--- config.mk ---
export PLATFORM = asap7
export DESIGN_NAME = trace_fifo
export DESIGN_NICKNAME = d
export VERILOG_FILES = /design/src/rtl/writeback_checker_trace_fifo.sv
export SDC_FILE = /design/constraint.sdc
export NUM_CORES = 2
export LEC_CHECK = 0
export BUFFER_PORTS_ARGS = -buffer_cell BUFx2_ASAP7_75t_R
export CELL_PAD_IN_SITES_DETAIL_PLACEMENT = 1
export CELL_PAD_IN_SITES_GLOBAL_PLACEMENT = 1
export CORE_AREA = 1 1 42.4 59.1
export CORNER = TC
export DETAILED_ROUTE_END_ITERATION = 16
export DIE_AREA = 0 0 43.4 60.1
export MAX_ROUTING_LAYER = M5
export PLACE_DENSITY_LB_ADDON = 0.25
export SLEW_MARGIN = 20
export SYNTH_ARGS = -nofsm -noshare
export SYNTH_HDL_FRONTEND = slang
export SYNTH_SLANG_ARGS = --single-unit
--- constraint.sdc ---
# times in ps, capacitances in fF
create_clock -name clk -period 700 [get_ports clk]
set_input_delay 35 -clock clk [delete_from_list [all_inputs] [get_ports clk]]
set_output_delay 35 -clock clk [all_outputs]
set_load 1 [all_outputs]
--- src/rtl/writeback_checker_trace_fifo.sv ---
// Synchronous FIFO holding writeback trace entries.
// Drops pushes when full unless a pop frees a slot in the same cycle.
module trace_fifo #(
    parameter int WIDTH = 69,
    parameter int DEPTH = 16
) (
    input  logic             clk,
    input  logic             reset,
    input  logic             push,
    input  logic             pop,
    input  logic [WIDTH-1:0] din,
    output logic [WIDTH-1:0] head,
    output logic             empty,
    output logic             drop
);

    localparam int AW = $clog2(DEPTH);
    localparam int CW = AW + 1;

    logic [WIDTH-1:0] mem [DEPTH];
    logic [AW-1:0]    wr_ptr;
    logic [AW-1:0]    rd_ptr;
    logic [CW-1:0]    count;
    logic             full;
    logic             do_push;
    logic             do_pop;

    assign full    = (count == CW'(DEPTH));
    assign empty   = (count == '0);
    assign do_pop  = pop && !empty;
    assign do_push = push && (!full || do_pop);
    assign drop    = push && full && !do_pop;
    assign head    = empty ? '0 : mem[rd_ptr];

    always_ff @(posedge clk or negedge reset) begin
        if (!reset) begin
            wr_ptr <= '0;
            rd_ptr <= '0;
            count  <= '0;
            for (int i = 0; i < DEPTH; i++) begin
                mem[i] <= '0;
            end
        end else begin
            if (do_push) begin
                mem[wr_ptr] <= din;
                wr_ptr      <= wr_ptr + 1'b1;
            end
            if (do_pop) begin
                rd_ptr <= rd_ptr + 1'b1;
            end
            unique case ({do_push, do_pop})
                2'b10:   count <= count + 1'b1;
                2'b01:   count <= count - 1'b1;
                default: count <= count;
            endcase
        end
    end

endmodule

After elaboration in Yosys (flattened, before gate mapping)
Cells that the tools add are included.

storage, ports and cells
  bits in registers = 1,117
  input port bits = 73
  output and inout bits = 71
  word-level logic and storage cells = 50

cells by class
  add/sub/neg operators = 4
  magnitude comparators = 3
  eq/ne operators = 3
  muxes and demuxes = 8
  bitwise gates (word level) = 2
  reductions and logical operators = 11

operators with widths
  cell                                                 count
  bitwise mux 1104 bit                                 1
  binary-select mux 69 bit (select 4 bit)              1
  demux 69 bit (select 4 bit)                          1
  two-way mux 69 bit                                   4
  >= comparator 5 bit, second input constant           2
  inverter 4 -> 5 bit                                  2
  case mux 5 bit (2 select lines)                      1
  adder 4 x 1 -> 4 bit, second input constant          2
  adder 5 x 1 -> 5 bit, second input constant          1
  equality test 5 bit, second input constant           1
  logical AND 1 bit                                    5
  zero test 5 bit                                      1
  < comparator 5 x 1 -> 1 bit, second input constant   1
  subtractor 5 x 1 -> 5 bit, second input constant     1
  zero test 1 bit                                      3
  equality test 2 x 1 -> 1 bit, second input constant  1
  equality test 2 bit, second input constant           1
  nonzero test 2 bit                                   1
  logical OR 1 bit                                     1

Longest topological paths before layout
  depth in word-level cells = 7
  depth in mapped cells = 13
  gate-level depth less buffers = 12

Least setup slack after synthesis
Ideal clock, no wire load.

  path kind = register to register
  start = register count[2]
  end = register count[3]
  setup time = 18.8 ps
  arrival = 382.1 ps
  required time = 681.2 ps
  slack = 299.1 ps
  stages on the path, launching flop included = 14
  buffers on the path = 1
  clock period less this slack = 400.9 ps
  cell sequence = DFFASRHQNx1 > AND4x1 > BUFx6f > NAND2x2 > INVx2 > OR3x1 > INVx1 > FAx1 > INVx1 > FAx1 > INVx1 > OR4x1 > AND4x1 > XNOR2x2

on the way
  longest elaborated chain between the ends = 7
  elaborated cells between the ends (all ways) = 13
  classes of those cells = 2 x add/sub; 3 x eq/ne; 1 x mux; 7 x reduce/logical

ends and longest elaborated chain
  what                                                                          line  text
  start: declaration                                                            23    logic [CW-1:0] count;
  start signal: assignment                                                      52    2'b10: count <= count + 1'b1;
  start signal: assignment                                                      53    2'b01: count <= count - 1'b1;
  start signal: assignment                                                      54    default: count <= count;
  zero test 5 bit *                                                             29    assign empty = (count == '0);
  named net empty                                                               13    output logic empty,
  zero test 1 bit *                                                             30    assign do_pop = pop && !empty;
  logical AND 1 bit *                                                           30
  logical OR 1 bit                                                              31    assign do_push = push && (!full || do_pop);
  logical AND 1 bit                                                             31
  equality test 2 x 1 -> 1 bit / equality test 2 bit (equally long branches)    51    unique case ({do_push, do_pop})
  case mux 5 bit (2 select lines) / nonzero test 2 bit (equally long branches)  -

The timed path passes the listed nets; every way through them passes the cells marked *.
A chain may end at the register's enable or synchronous reset.

Worst setup path in the final report
  start = register rd_ptr[0]
  end = output port head[25]

on the way
  longest elaborated chain between the ends = 5

ends and longest elaborated chain
  what                                                    line  text
  start: declaration                                      22    logic [AW-1:0] rd_ptr;
  start signal: assignment                                49    rd_ptr <= rd_ptr + 1'b1;
  inverter 4 -> 5 bit (implied by the code)               33    assign head = empty ? '0 : mem[rd_ptr];
  binary-select mux 69 bit (select 4 bit)                 33
  two-way mux 69 bit (implied by the code) (2 in series)  33
  two-way mux 69 bit                                      33
  end: declaration                                        12    output logic [WIDTH-1:0] head,

Every way passes these cells. The select of a mux whose other input is x is not followed.

==> metrics.yaml <==
critical_path_class: "register to output pin"
avgSynthCellArea_sq_um: 0.1511
drtPass1Iterations: 5
skew_ps: 14.10
finalNetCount: 6769
grt_max_degree: 141
setup_violations: 0
grt_usage: 0.1288
drive_gt1_frac: 0.1832
fp.dieH_um: 60.10
io_pins: 144
n_antenna_cell: 0
vdd_drop_max_v: 0.006499
dieWidth_um: 43.40
grt_pass1_wl_um: 32530
worstMarginPinSlew_ps: 282.4
rsz0062_at_grt: "false"
dieArea_sq_um: 2608
worst-path-buf-inv: 4
synth_area_sq_um: 833.2
seqPwrFrac: 0.370
start_util: 0.3486
hp-class: "input port to register"
syn_to_final_growth_pct: 11.20
multi_input_area_sq_um: 356.9
max_freq_mhz: 1732
swShare: 0.3479
clkPwrFrac: 0.157
rows: 214
wl_m2_um: 9004
place.port_buffers: 143
routed-wl-m4_um: 1414
period_share: 0.8246
hpwlAfterDp_um: 12100
hold_slack_ps: 16.62
cp_common_cell: "AO21x1"
drtAntennaViolNets: 0
routed_wl_um: 22040
yosys_warnings: 1
internal_power_w: 0.007147
crit_chain: "BUFx6f -> BUFx24 -> BUFx10 -> AND2x2 -> AO21x1 -> AO22x1 -> NOR2x1 -> AO21x1 -> BUFx2"
cts_max_level: 2
p_switching_w: 0.003813
cts_tree: "done"
core_area_sq_um: 2390
drv_cap: 0
clockBufferDepth: 3
p_per_area_nw_per_um2: 11830
overflow: 0
seq_area_sq_um: 423.4
nFillCells: 13710
status: "finished, final reports clean"
maxSlewHeadroom: 0.1175
finalHoldViolCount: 0
cts-root-buf: "BUFx16f"
vias: 56630
cp.arrival_ps: 542
p_leak_nw: 581.2
route.detailed.drc: 0
cts.sinks: 1117
numCtsBuffers: 61
reg2reg_slack_ps: 220
insertion_delay_ps: 102
crit_required_ps: 665
grt_pass1_vias: 53040
synth_cell_type_count: 34
end_kind: "output pin"
ys_seq_area_frac: 0.5082
worstSetupStartpointType: "register"
slowest_delay_ps: 75
slowest_stage: "DFFASRHQNx1"
clkTransAtPathRegs_ps: 21
wl_m3_um: 11350
combPwrFrac: 0.473
min_period_ps: 577.2
cp_max_fo: 93
path_delay_family: "buffers and inverters"
synthCells: 5515
drt_iter0_markers: 1295
gp_congestion: 0.5763
synth_seq_cells: 1117
slew_violations: 0
totalNegativeSetupSlack_ps: 0
routedWlPerCell_um: 3.029
routed_via_density: 7.783
## registers in the layout, summed over array words and instances, names as in the netlist
register and count:
mem 1104, count 5, rd_ptr 4, wr_ptr 4
## synthesized netlist by cell type
library cell,number,share of area
AND4x2,8,0.0011
AND3x1,77,0.0081
BUFx2,317,0.028
OR2x2,2,0.00021
AO21x2,30,0.0037
AO21x1,1625,0.17
AND2x2,562,0.059
INVx1,15,0.00079
AND5x1,2,0.00028
NOR2x1,1178,0.12
AND4x1,10,0.0012
XOR2x2,2,0.00038
BUFx4,1,0.00012
OR4x1,3,0.00037
BUFx3,94,0.0099
XNOR2x2,7,0.0013
FAx1,2,0.00049
TIEHIx1,1,0.000052
DFFASRHQNx1,1117,0.51
INVx2,1,0.000070
AO22x1,138,0.022
AOI22x1,138,0.024
BUFx5,3,0.00042
AO32x1,1,0.00014
NAND2x2,2,0.00035
BUFx6f,30,0.0052
NOR3x1,2,0.00038
BUFx4f,10,0.0014
NAND2x1,3,0.00031
OAI21x1,2,0.00028
AOI21x1,71,0.0099
AOI211x1,1,0.00021
OR3x1,4,0.00042
BUFx12f,56,0.018
## through the flow
stage                     std cells  utilization  worst slack, ps  power, W  area [sq um]
after floorplan                6631            -            299.1  0.008429         882.0
after global placement         6921       0.3647            232.6  0.009176         871.7
after detailed placement       6924       0.3649            230.4  0.009221         872.2
after CTS                      7268       0.3864            101.4   0.01099         923.4
after global routing           7276       0.3877            112.2   0.01137         926.5
final                          7276       0.3877            122.8   0.01096         926.5
## power groups by stage
stage                     registers (W)  logic, W  clock network [W]
after floorplan                 0.00399   0.00444                  0
final                           0.00405   0.00519            0.00173
after detailed placement        0.00410   0.00513                  0
after global placement          0.00408   0.00509                  0
after CTS                       0.00405   0.00519            0.00175
after global routing            0.00411   0.00546            0.00180
## worst paths after layout
kind                       cells after the start      start  endpoint
max                                            9  rd_ptr[0]  head[25]
max in group asynchronous                      5      reset  mem[290]
min in group asynchronous                      5      reset  mem[269]
min                                            4    din[38]  mem[314]
max reg2reg                                    6   count[2]  mem[570]
min reg2reg                                    1    mem[10]   mem[10]
## repair_timing
item	in CTS	in global routing
endpoints found under the hold margin	1189	0
setup buffers	0	0
hold buffers	235	0
## worst reg2reg max path, delay by kind of cell (launching register included)
family / cells / stage delay [ps]
AOI/OAI and AO/OA: 1 / 28
buffers and inverters: 1 / 63
DFF: 1 / 69
and+or+nand+nor: 4 / 304
## layout make-up
type | instances | area share
Clock buffer | 95 | 0.03484
Clock inverter | 14 | 0.001873
Inverter | 16 | 0.0008183
Multi-Input combinational cell | 3870 | 0.3853
Sequential cell | 1117 | 0.4570
Tap cell | 536 | 0.01687
Tie cell | 1117 | 0.05273
Timing Repair Buffer | 511 | 0.05058
## kinds of logic (layout without fill, tap and decap cells)
kind of cell / after synthesis / in the layout / synth area share
adder cells (fa/ha/maj): 2 / 2 / 0.0004900
other: 1 / 1117 / 0.00005250
AND/OR/NAND/NOR: 1853 / 1853 / 0.1955
buffers and inverters: 527 / 636 / 0.06330
AO/OA/AOI/OAI: 2006 / 2006 / 0.2308
flip-flops: 1117 / 1117 / 0.5082
XOR/XNOR: 9 / 9 / 0.001732
## per-layer routing
layer,global-route usage,part of all wire,vias up
M6,-,0,0
M3,0.2153,0.52,2368
M4,0.01424,0.064,180
M1,-,-,19720
M5,0.009817,0.012,0
M2,0.2399,0.41,34360
M7,-,0,-
## layout by cell type, fill, tap and decap left out, types with 2 or more instances in the layout
cell            n
AO21x1       1625
NOR2x1       1178
DFFASRHQNx1  1117
TIEHIx1      1117
AND2x2        562
BUFx2         384
AOI22x1       138
AO22x1        138
AND3x1         77
AOI21x1        71
BUFx24         64
BUFx3          59
BUFx6f         49
BUFx10         34
AO21x2         30
INVx1          14
AND4x1         10
AND4x2          8
BUFx8           8
XNOR2x2         7
BUFx16f         7
INVx3           6
OR3x1           4
INVx4           3
NAND2x1         3
OR4x1           3
INVx5           3
NAND2x2         2
OR2x2           2
NOR3x1          2
XOR2x2          2
OAI21x1         2
AND5x1          2
FAx1            2
No activity file was read; power rests on OpenSTA's default activity.
